$ cat src/rtl/nco_iq.sv
// Quadrature NCO: phase accumulator, 3-stage pipeline, quarter-wave sine table built at
// elaboration. Feeds the delta-sigma modulator as test tone and carrier source.
module nco_iq #(
  parameter int unsigned ACC_W     = 28,
  parameter int unsigned PHASE_W   = 8,
  parameter int unsigned AMP_W     = 16,
  parameter int unsigned OUT_W     = 10,
  parameter logic [ACC_W-1:0] FREQ_INIT = ACC_W'(26843)
) (
  input  logic                    clk,
  input  logic                    rst,
  input  logic                    en,
  input  logic [ACC_W-1:0]        freq_in,
  input  logic                    freq_we,
  input  logic [ACC_W-1:0]        phase_off,
  input  logic                    sync,
  output logic signed [OUT_W-1:0] sin_out,
  output logic signed [OUT_W-1:0] cos_out,
  output logic                    out_valid
);

  localparam int unsigned IDX_W = PHASE_W - 2;
  localparam int unsigned DEPTH = 1 << IDX_W;
  localparam int unsigned SHIFT = AMP_W - OUT_W;

  // Sample i sits at (i+0.5) steps so the quarter mirrors exactly with no repeated entry.
  function automatic logic signed [AMP_W-1:0] tab_entry(input int i);
    real x;
    real term;
    real s;
    real v;
    x    = 2.0 * 3.141592653589793 * (real'(i) + 0.5) / real'(1 << PHASE_W);
    term = x;
    s    = x;
    for (int k = 1; k < 12; k++) begin
      term = -term * x * x / real'((2 * k) * (2 * k + 1));
      s    = s + term;
    end
    v = real'((1 << (AMP_W - 1)) - 1) * s;
    return AMP_W'($rtoi(v + 0.5));
  endfunction

  logic signed [AMP_W-1:0] rom [DEPTH];

  for (genvar g = 0; g < DEPTH; g++) begin : g_rom
    localparam logic signed [AMP_W-1:0] Val = tab_entry(g);
    assign rom[g] = Val;
  end

  logic [ACC_W-1:0]        accum_q, accum_d;
  logic [ACC_W-1:0]        freq_q;
  logic [PHASE_W-1:0]      p_q, p_d;
  logic [PHASE_W-1:0]      pc;
  logic [IDX_W-1:0]        addr_s, addr_c;
  logic signed [AMP_W-1:0] mag_s_q, mag_c_q;
  logic                    neg_s_q, neg_c_q;
  logic signed [AMP_W-1:0] val_s, val_c;
  logic signed [OUT_W-1:0] sin_d, cos_d;
  logic [2:0]              valid_q;

  always_comb begin
    accum_d = accum_q;
    if (sync) begin
      accum_d = '0;
    end else if (en) begin
      accum_d = accum_q + freq_q;
    end
  end

  always_ff @(posedge clk or posedge rst) begin
    if (rst) begin
      accum_q <= '0;
      freq_q  <= FREQ_INIT;
    end else begin
      accum_q <= accum_d;
      if (freq_we) begin
        freq_q <= freq_in;
      end
    end
  end

  // Stage 1: offset phase, keep only the lookup bits.
  assign p_d = PHASE_W'((accum_q + phase_off) >> (ACC_W - PHASE_W));

  // Stage 2 address: odd quadrants read the quarter backwards, upper half negates.
  always_comb begin
    pc     = p_q + PHASE_W'(DEPTH);
    addr_s = p_q[PHASE_W-2] ? ~p_q[IDX_W-1:0] : p_q[IDX_W-1:0];
    addr_c = pc[PHASE_W-2] ? ~pc[IDX_W-1:0] : pc[IDX_W-1:0];
  end

  always_comb begin
    val_s = neg_s_q ? -mag_s_q : mag_s_q;
    val_c = neg_c_q ? -mag_c_q : mag_c_q;
    sin_d = OUT_W'(val_s >>> SHIFT);
    cos_d = OUT_W'(val_c >>> SHIFT);
  end

  always_ff @(posedge clk or posedge rst) begin
    if (rst) begin
      p_q       <= '0;
      mag_s_q   <= '0;
      mag_c_q   <= '0;
      neg_s_q   <= 1'b0;
      neg_c_q   <= 1'b0;
      sin_out   <= '0;
      cos_out   <= '0;
      valid_q   <= '0;
    end else begin
      p_q       <= p_d;
      mag_s_q   <= rom[addr_s];
      mag_c_q   <= rom[addr_c];
      neg_s_q   <= p_q[PHASE_W-1];
      neg_c_q   <= pc[PHASE_W-1];
      sin_out   <= sin_d;
      cos_out   <= cos_d;
      valid_q   <= {valid_q[1:0], en};
    end
  end

  assign out_valid = valid_q[2];

endmodule

$ cat config.mk
export PLATFORM = ihp-sg13g2
export DESIGN_NAME = nco_iq
export DESIGN_NICKNAME = d
export VERILOG_FILES = /design/src/rtl/nco_iq.sv
export SDC_FILE = /design/constraint.sdc
export NUM_CORES = 1
export LEC_CHECK = 0
export ABC_AREA = 1
export BUFFER_PORTS_ARGS = -buffer_cell sg13g2_buf_2
export CAP_MARGIN = 10
export CORE_ASPECT_RATIO = 0.6
export CORE_MARGIN = 22
export CORE_UTILIZATION = 65
export DETAILED_ROUTE_END_ITERATION = 7
export HOLD_SLACK_MARGIN = 0.02
export PLACE_DENSITY_LB_ADDON = 0.1
export RECOVER_POWER = 100
export SLEW_MARGIN = 25
export SYNTH_ARGS = -nofsm -noshare
export SYNTH_HDL_FRONTEND = slang
export SYNTH_SLANG_ARGS = --single-unit
$ cat constraint.sdc
create_clock -name clk -period 7.5 [get_ports clk]
set_input_delay 0.75 -clock clk [delete_from_list [all_inputs] [get_ports clk]]
set_output_delay 0.75 -clock clk [all_outputs]
set_load 0.01 [all_outputs]
==> results.py, run 1 <==
metrics = {
    "detailed_routing": {
        "wl_mm": 33.8,
        "via_count": 8078,
        "ant_nets": 0,
        "wl_per_cell_um": 27.5,
        "dr.first_iter.drc_count": 691,
        "drtPass1Iterations": 5,
        "drc": 0,
        "viasPerCell": 6.57,
    },
    "global_routing": {
        "grt_pass1_vias": 8154,
        "track_usage": 0.125,
        "grt.overflow.total": 0,
        "antenna_found_initial": 0,
        "grt_max_degree": 17,
        "grt_pass1_wl_mm": 53.4,
    },
    "cells_and_area": {
        "seq_area_um2": 5830,
        "fillCellCount": 831,
        "nNetsFinal": 1283,
        "synthToLayoutAreaGrowth_pct": 16.9,
        "drive_gt1_frac": 0.0960,
        "stdcell_area_um2": 16200,
        "multi_input_area_um2": 7030,
        "antenna_cells": 0,
    },
    "clocking": {
        "hold_buffers": 0,
        "root_buffer": "buf_8",
        "numCtsBuffers": 49,
        "post_cts_resized": 0,
        "clkSinkCount": 119,
        "clkLatencyLatePin_ns": 0.37,
        "htree_levels": 5,
        "cts_tree": "done",
        "clockBufferDepth": 3,
        "cts.clk_slew.worst_paths_ns": 0.02,
        "post-cts-setup-buffers": 0,
    },
    "timing": {
        "tightest_slew_ns": 0.401,
        "fmax_mhz": 361,
        "setup_violations": 0,
        "hold_viol": 0,
        "setup_tns_ns": 0,
        "maxSlewViolCount": 0,
        "finalCritPeriodShare": 0.369,
        "fin_skew_ns": 0.0153,
        "rsz0062_at_grt": "false",
        "drv_fanout": 1,
        "max-slew-margin-rel": 0.840,
        "period_minus_slack_ns": 2.77,
    },
    "power_and_ir_drop": {
        "ir_drop_v": 0.00333,
        "power_density_nw_per_um2": 207,
        "leakage_uw": 0.398,
    },
    "min_path": {
        "hold_class": "register to register",
        "hold_path_depth": 0,
        "hp-start": "valid_q[0]",
    },
    "worst_setup_path": {
        "crit_path_start_kind": "register",
        "critPathArrivalTime_ns": 3.01,
        "cp-startpoint": "freq_q[0]",
        "crit_required_ns": 7.74,
        "rr_startpoint": "freq_q[0]",
        "criticalPathCategory": "register to register",
        "r2r_cells": 27,
        "path_max_fanout": 4,
        "crit_path_end_kind": "register",
    },
    "placement": {
        "gp_congestion": 0.675,
        "dp_hpwl_mm": 24.7,
        "port_buffers": 81,
        "placed_area_um2": 14800,
    },
    "logic_synthesis": {
        "ys_types": 27,
        "synth_top_cell_by_area": "dfrbpq_1",
        "synthFlopType": "dfrbpq_1",
        "synth_top_area_share": 0.420,
        "syn-cell-area_um2": 13900,
        "synth.yosys.seq_area_share": 0.420,
        "yosysMostFrequentCell": "nand2_1",
        "syn_avg_cell_area_um2": 13.0,
        "yosys_warnings": 1,
        "syn-instance-count": 1067,
        "synth_nets": 1128,
        "yosys-top-cells-count": "nand2_1, nor2_1, inv_1, o21ai_1, dfrbpq_1",
        "ys_ff_latch": 119,
        "synth_area_leaders": "dfrbpq_1, nand2_1, o21ai_1",
    },
    "die": {
        "die_width_um": 233,
        "rows": 29,
        "boundaryPins": 82,
        "die_h_um": 157,
        "fp.dieArea_um2": 36600,
        "initial_core_util": 0.673,
        "nWellTaps": 0,
        "core_um2": 20600,
    },
    "outcome": {
        "outcome": "finished with violations",
        "violations": "max-fanout violations",
    },
    "job": {
        "drv_cap": 0,
    },
}
-- critical path: stages, from the launching register on --
cell	delay [ns]
dfrbpq_1	0.20
inv_4	0.03
nand2_1	0.11
o21ai_1	0.19
nand2_2	0.08
nand3_1	0.06
nand3_1	0.10
nand3_1	0.09
nand3_1	0.12
nand2_1	0.10
nand3b_1	0.16
nand2b_2	0.06
nand3_1	0.11
nand2_1	0.09
nand3_1	0.13
nand2_2	0.06
nand3_1	0.11
nand2_1	0.09
nand3_1	0.12
nand2_1	0.12
nand2_1	0.08
nand2_2	0.05
nand2_2	0.05
nand2_2	0.04
nand2_1	0.08
nand3_1	0.06
nand3_1	0.10
nand2_2	0.04
-- cells in the final DEF, fill, tap and decap left out, drive strengths merged, types with 4 or more instances in the layout --
| master | Yosys | final |
|---|---|---|
| nand2 | 214 | 214 |
| buf | 39 | 192 |
| nor2 | 134 | 134 |
| inv | 124 | 133 |
| o21ai | 120 | 120 |
| dfrbpq | 119 | 119 |
| a21oi | 92 | 92 |
| nand3 | 63 | 63 |
| xnor2 | 29 | 29 |
| nand2b | 24 | 24 |
| xor2 | 21 | 21 |
| nor3 | 20 | 20 |
| nor2b | 14 | 14 |
| a22oi | 13 | 13 |
| nand3b | 12 | 12 |
| mux2 | 10 | 10 |
| a21o | 7 | 7 |
| a221oi | 4 | 4 |
-- where the power goes --
part | switching, uW | total, uW | internal (uW)
combinational | 868 | 1260 | 390
sequential | 70.2 | 1200 | 1130
clock | 260 | 895 | 635
-- final cells by class --
type,count,share of cell area
Clock buffer,49,0.0926
Clock inverter,9,0.00302
Inverter,124,0.0419
Multi-Input combinational cell,785,0.433
Sequential cell,119,0.359
Timing Repair Buffer,143,0.0703
-- logic make-up (layout without fill, tap and decap cells) --
| family | Yosys count | count (layout) | share of synthesized area |
|---|---|---|---|
| compound gates | 236 | 236 | 0.159 |
| simple gates | 489 | 489 | 0.286 |
| buf+inv | 163 | 325 | 0.0699 |
| flops | 119 | 119 | 0.420 |
| xor+xnor | 50 | 50 | 0.0523 |
| mux | 10 | 10 | 0.0131 |
-- path summary, 6_finish.rpt --
kind,endpoint,slack (ns)
min reg2reg,valid_q[1],0.19
max,accum_q[26],4.73
min in group asynchronous,valid_q[2],0.75
min,valid_q[1],0.19
max reg2reg,accum_q[26],4.73
max in group asynchronous,freq_q[14],5.76
-- metal layers --
metal | track usage | share of wire | routed length, um
Metal2 | 0.279 | 0.43 | 14700
Metal3 | 0.213 | 0.47 | 15700
Metal4 | 0.00410 | 0.060 | 2010
Metal5 | 0.0114 | 0.040 | 1340
-- stage by stage --
stage	utilization	setup WS (ns)	power [uW]	cells	hold WS, ns
2_1_floorplan	-	4.50	2010	1067	0.184
3_3_place_gp	0.717	4.87	2370	1171	0.184
3_5_place_dp	0.717	4.74	2380	1171	0.190
4_1_cts	0.792	4.98	3310	1229	0.197
5_1_grt	0.787	4.41	3490	1229	0.185
6_report	0.787	4.73	3350	1229	0.190
-- registers in the layout, summed over array words and instances (netlist names), 3 cells and up --
register / flops
accum_q: 28
mag_s_q: 15
p_q: 8
freq_q: 28
valid_q: 3
cos_out: 10
mag_c_q: 15
sin_out: 10
Power figures use the tool's default switching activity.
==> run 2, diff against run 1 <==
--- a/config.mk
+++ b/config.mk
@@ -10,7 +10,7 @@
 export CAP_MARGIN = 10
 export CORE_ASPECT_RATIO = 0.6
 export CORE_MARGIN = 22
-export CORE_UTILIZATION = 65
+export CORE_UTILIZATION = 60
 export DETAILED_ROUTE_END_ITERATION = 7
 export HOLD_SLACK_MARGIN = 0.02
 export PLACE_DENSITY_LB_ADDON = 0.1
==> constraint.sdc (replaced) <==
create_clock -name clk -period 2.82 [get_ports clk]
set_input_delay 0.282 -clock clk [delete_from_list [all_inputs] [get_ports clk]]
set_output_delay 0.282 -clock clk [all_outputs]
set_load 0.01 [all_outputs]
==> run 2 against run 1 <==
  * The flow still finishes with violations (max-fanout violations)
  * Highest routed layer unchanged
  * Worst setup slack got worse by 4.4 ns
  * Cell area rose by 0.76%
  * Die area rose by 6.3%
  * Non-clock buffer count rose by 9
  * Clock skew fell by 0.0024 ns
==> results.py, run 2 (synthesized netlist as in run 1, its figures left out) <==
metrics = {
    "die": {
        "core_um2": 22300,
        "fp.dieArea_um2": 38900,
        "die_width_um": 240,
        "nWellTaps": 0,
        "die_h_um": 162,
        "rows": 30,
        "boundaryPins": 82,
        "initial_core_util": 0.624,
    },
    "cells_and_area": {
        "final_cell_mix": "nand2_1, nor2_1, inv_1",
        "fillCellCount": 1074,
        "final_util": 0.735,
        "layout_commonest_cell": "nand2_1",
        "drive_gt1_frac": 0.107,
        "synthToLayoutAreaGrowth_pct": 17.8,
        "antenna_cells": 0,
        "nNetsFinal": 1292,
        "layoutNonFillerInstCount": 1238,
        "reg.largest.list": "accum_q x28, freq_q x28",
    },
    "clocking": {
        "htree_levels": 5,
        "root_buffer": "buf_8",
        "numCtsBuffers": 49,
        "cts_tree": "done",
        "cts.clk_slew.worst_paths_ns": 0.03,
        "clockBufferDepth": 3,
        "clkSinkCount": 119,
        "clkLatencyLatePin_ns": 0.37,
    },
    "placement": {
        "dp.cells": 1176,
        "port_buffers": 81,
        "gp_congestion": 0.652,
        "dp_hpwl_mm": 24.4,
    },
    "timing": {
        "tightest_slew_ns": 0.392,
        "setup_violations": 0,
        "hold_viol": 0,
        "max-slew-margin-rel": 0.844,
        "finalCritPeriodShare": 0.900,
        "fin_skew_ns": 0.0130,
        "rsz0062_at_grt": "false",
        "maxSlewViolCount": 0,
        "setup_tns_ns": 0,
        "hold_slack_ns": 0.0497,
        "drv_fanout": 1,
        "fmax_mhz": 394,
        "period_minus_slack_ns": 2.54,
    },
    "worst_setup_path": {
        "r2r_end": "accum_q[26]",
        "crit_required_ns": 3.06,
        "critPathArrivalTime_ns": 2.78,
        "crit_path_end_kind": "register",
        "path_max_fanout": 4,
        "critPathMaxStageDelay_ns": 0.22,
        "r2r_cells": 27,
        "critical_path_buf_inv_count": 1,
        "cp.depth": 27,
        "criticalPathCategory": "register to register",
        "cpMaxStageDelayCell": "dfrbpq_1",
        "r2r_slack_ns": 0.28,
        "cp-startpoint": "accum_q[0]",
        "cp-endpoint": "accum_q[26]",
        "crit_path_start_kind": "register",
        "crit_family": "simple AND/OR/NAND/NOR gates",
        "rr_startpoint": "accum_q[0]",
    },
    "power_and_ir_drop": {
        "power_density_nw_per_um2": 542,
        "ir_drop_v": 0.0126,
        "leakage_uw": 0.476,
    },
    "global_routing": {
        "grt_max_degree": 17,
        "grt_pass1_wl_mm": 50.4,
        "grt_pass1_vias": 8078,
        "track_usage": 0.109,
        "grt.overflow.total": 0,
        "antenna_found_initial": 0,
    },
    "job": {
        "drv_cap": 0,
    },
    "detailed_routing": {
        "ant_nets": 0,
        "viasPerCell": 6.29,
        "drc": 0,
        "wl_per_cell_um": 25.7,
        "drtPass1Iterations": 4,
        "dr.first_iter.drc_count": 532,
        "wl_mm": 31.9,
        "via_count": 7789,
    },
    "outcome": {
        "violations": "max-fanout violations",
        "outcome": "finished with violations",
    },
    "min_path": {
        "hold_class": "input port to register",
    },
}
-- run 2: changes by cell type in the layout (fill, tap and decap cells not counted) --
cell and delta:
buf_1 +7, buf_2 +1, dlygate4sd3_1 +1, nand2_1 -13, nand2_2 +13
-- run 2: stage by stage --
stage                     power, uW  cell area (um^2)  worst slack [ns]
after floorplan                5340             13900             0.291
after global placement         6350             14800             0.558
after detailed placement       6340             14800             0.389
after CTS                      8750             16400             0.343
after global routing           9260             16400           0.00800
final                          8870             16400             0.281
-- run 2: report_power, final --
| group | switching, uW | internal (uW) | total, uW |
|---|---|---|---|
| logic | 2250 | 1050 | 3300 |
| registers | 175 | 3010 | 3180 |
| clock network | 697 | 1690 | 2390 |
| total | 3120 | 5750 | 8870 |
-- run 2: cell type report --
class	count	area, um^2	share of cell area
clock buffer	49	1500	0.0919
clock inverter	9	49.0	0.00299
inverter	124	680	0.0416
multi-input combinational	785	7080	0.433
sequential	119	5830	0.356
timing repair buffer	152	1220	0.0744
-- run 2: worst min-delay path by stage --
stage,from,endpoint,slack (ns),cells after the start
after global routing,freq_in[6],freq_q[6],0.02,2
after detailed placement,valid_q[1],valid_q[2],0.18,0
after floorplan,valid_q[0],valid_q[1],0.18,0
final,freq_in[6],freq_q[6],0.05,2
after CTS,freq_in[6],freq_q[6],0.03,2
after global placement,valid_q[0],valid_q[1],0.18,0
-- run 2: what timing repair did --
item	CTS	global route
hold endpoints to repair	1	0
setup endpoints to repair	0	1
setup buffers	0	3
hold buffers	1	0
gates resized for setup	0	0
-- run 2: per-layer routing --
layer	global-route usage	share of wire	vias up	routed length, um
Metal5	0.0121	0.038	-	1200
Metal4	0.00274	0.048	87	1520
Metal3	0.200	0.50	365	16000
Metal2	0.223	0.41	3442	13200
Metal1	-	-	3895	-
-- run 2: worst reg2reg max path, stage delays in order (launching register included) --
cell,delay [ns]
dfrbpq_1,0.22
nand2_2,0.10
o21ai_1,0.18
nand2_2,0.08
nand3_1,0.06
nand3_1,0.10
buf_1,0.10
nand3_1,0.05
nand3_1,0.11
nand2_2,0.05
nand3b_1,0.12
nand2b_2,0.05
nand3_1,0.10
nand2_1,0.08
nand3_1,0.10
nand2_1,0.07
nand3_1,0.12
nand2_2,0.05
nand3_1,0.09
nand2_1,0.12
nand2_2,0.07
nand2_2,0.05
nand2_2,0.05
nand2_2,0.04
nand2_2,0.05
nand3_1,0.05
nand3_1,0.10
nand2_2,0.04
==> run 3, diff against run 2 <==
--- a/config.mk
+++ b/config.mk
@@ -10,7 +10,7 @@
 export CAP_MARGIN = 10
 export CORE_ASPECT_RATIO = 0.6
 export CORE_MARGIN = 22
-export CORE_UTILIZATION = 60
+export CORE_UTILIZATION = 65
 export DETAILED_ROUTE_END_ITERATION = 7
 export HOLD_SLACK_MARGIN = 0.02
 export PLACE_DENSITY_LB_ADDON = 0.1
==> constraint.sdc (replaced) <==
create_clock -name clk -period 3 [get_ports clk]
set_input_delay 0.3 -clock clk [delete_from_list [all_inputs] [get_ports clk]]
set_output_delay 0.3 -clock clk [all_outputs]
set_load 0.01 [all_outputs]
==> run 3 against run 2 <==
  * The run still ends with max-fanout violations unresolved
  * Clock skew barely moved
  * Core utilization rose by 5.4 points
  * Hold slack improved by 0.021 ns
  * Die area fell by 6.0%
  * Critical path type unchanged
  * Critical endpoint is now accum_q[27]
  * Largest cell class unchanged
  * Largest power group unchanged
==> results.py, run 3 (synthesized netlist as in run 1, its figures left out) <==
metrics = {
    "clocking": {
        "clkLatencyLatePin_ns": 0.37,
        "htree_levels": 5,
        "cts_tree": "done",
        "cts.clk_slew.worst_paths_ns": 0.02,
        "numCtsBuffers": 49,
        "root_buffer": "buf_8",
        "post_cts_resized": 0,
        "clockBufferDepth": 3,
        "hold_buffers": 0,
        "clkSinkCount": 119,
        "post-cts-setup-buffers": 0,
    },
    "cells_and_area": {
        "nNetsFinal": 1283,
        "layout_commonest_cell": "nand2_1",
        "synthToLayoutAreaGrowth_pct": 17.1,
        "reg.largest.list": "accum_q x28, freq_q x28",
        "drive_gt1_frac": 0.102,
        "antenna_cells": 0,
        "final_cell_mix": "nand2_1, nor2_1, inv_1",
        "fillCellCount": 880,
        "stdcell_area_um2": 16300,
    },
    "timing": {
        "drv_fanout": 1,
        "setup_violations": 0,
        "fmax_mhz": 387,
        "maxSlewViolCount": 0,
        "setup_tns_ns": 0,
        "rsz0062_at_grt": "false",
        "period_minus_slack_ns": 2.59,
        "hold_slack_ns": 0.0703,
        "tightest_slew_ns": 0.414,
        "fin_skew_ns": 0.0126,
        "hold_viol": 0,
        "max-slew-margin-rel": 0.835,
        "finalCritPeriodShare": 0.862,
    },
    "worst_setup_path": {
        "cpMaxStageDelayCell": "o21ai_1",
        "criticalPathCategory": "register to register",
        "r2r_cells": 30,
        "crit_path_start_kind": "register",
        "critPathArrivalTime_ns": 2.83,
        "path_max_fanout": 4,
        "crit_top_cell": "nand2_1",
        "crit_required_ns": 3.24,
        "critPathMaxStageDelay_ns": 0.21,
        "crit_path_end_kind": "register",
    },
    "die": {
        "die_h_um": 157,
        "boundaryPins": 82,
        "fp.dieArea_um2": 36600,
        "initial_core_util": 0.673,
        "die_width_um": 233,
        "nWellTaps": 0,
        "core_um2": 20600,
        "rows": 29,
    },
    "global_routing": {
        "metal3_usage": 0.214,
        "grt_util_metal4": 0.00460,
        "grt_util_metal2": 0.257,
        "grt_max_degree": 17,
        "grt.overflow.total": 0,
        "grt_pass1_vias": 8142,
        "antenna_found_initial": 0,
        "track_usage": 0.121,
        "busiest_layer": "Metal2",
        "grt_pass1_wl_mm": 51.9,
    },
    "detailed_routing": {
        "dr.first_iter.drc_count": 830,
        "drc": 0,
        "viasPerCell": 6.61,
        "wl_per_cell_um": 26.9,
        "drtPass1Iterations": 5,
        "ant_nets": 0,
        "via_count": 8128,
        "wl_mm": 33.1,
    },
    "placement": {
        "gp_congestion": 0.692,
        "port_buffers": 81,
        "placed_area_um2": 14800,
        "dp_hpwl_mm": 24.6,
    },
    "min_path": {
        "hold_class": "input port to register",
        "hold_path_depth": 2,
    },
    "outcome": {
        "violations": "max-fanout violations",
        "outcome": "finished with violations",
    },
    "power_and_ir_drop": {
        "leakage_uw": 0.387,
        "ir_drop_v": 0.00742,
        "p_total_uw": 8380,
        "power_density_nw_per_um2": 515,
    },
    "job": {
        "drv_cap": 0,
    },
}
==> run 3: cell types whose count changed in the layout (fill, tap and decap cells not counted) <==
cell and change:
buf_1 -7, buf_2 -1, dlygate4sd3_1 -1, nand2_1 +6, nand2_2 -6
==> run 3: layer usage <==
layer / wire length (um) / share of wire
Metal4: 1940 / 0.059
Metal3: 16000 / 0.48
Metal2: 13600 / 0.41
Metal5: 1540 / 0.047
==> run 3: report_power, final <==
part / total (uW) / internal, uW / switching, uW
clock network: 2250 / 1590 / 662
logic: 3130 / 978 / 2150
registers: 3000 / 2830 / 173
total: 8380 / 5390 / 2990
==> run 3: cell type report <==
type | count | area (um^2) | area share
clock buffer | 49 | 1500 | 0.0925
sequential | 119 | 5830 | 0.359
clock inverter | 9 | 49.0 | 0.00301
multi-input combinational | 785 | 7060 | 0.434
timing repair buffer | 143 | 1140 | 0.0702
inverter | 124 | 680 | 0.0418
==> run 3: metrics by stage <==
step | setup WS, ns | instances | util
final | 0.414 | 1229 | 0.788
after global routing | 0.137 | 1229 | 0.788
after CTS | 0.549 | 1229 | 0.792
after detailed placement | 0.653 | 1171 | 0.717
after global placement | 0.773 | 1171 | 0.717
after floorplan | 0.453 | 1067 | -
==> run 3: final timing paths <==
kind	startpoint	endpoint	slack (ns)
worst min register to register	valid_q[1]	valid_q[2]	0.19
worst min-delay path	freq_in[4]	freq_q[4]	0.07
min in group asynchronous	rst	freq_q[1]	0.37
max in group asynchronous	rst	cos_out[9]	1.81
worst max register to register	accum_q[0]	accum_q[27]	0.41
worst max-delay path	accum_q[0]	accum_q[27]	0.41
==> run 3: critical path: cells and delay by family, from the launching register on <==
kind,cells,cell delay (ns)
AOI/OAI and AO/OA,1,0.21
DFF,1,0.20
and+or+nand+nor,29,2.06
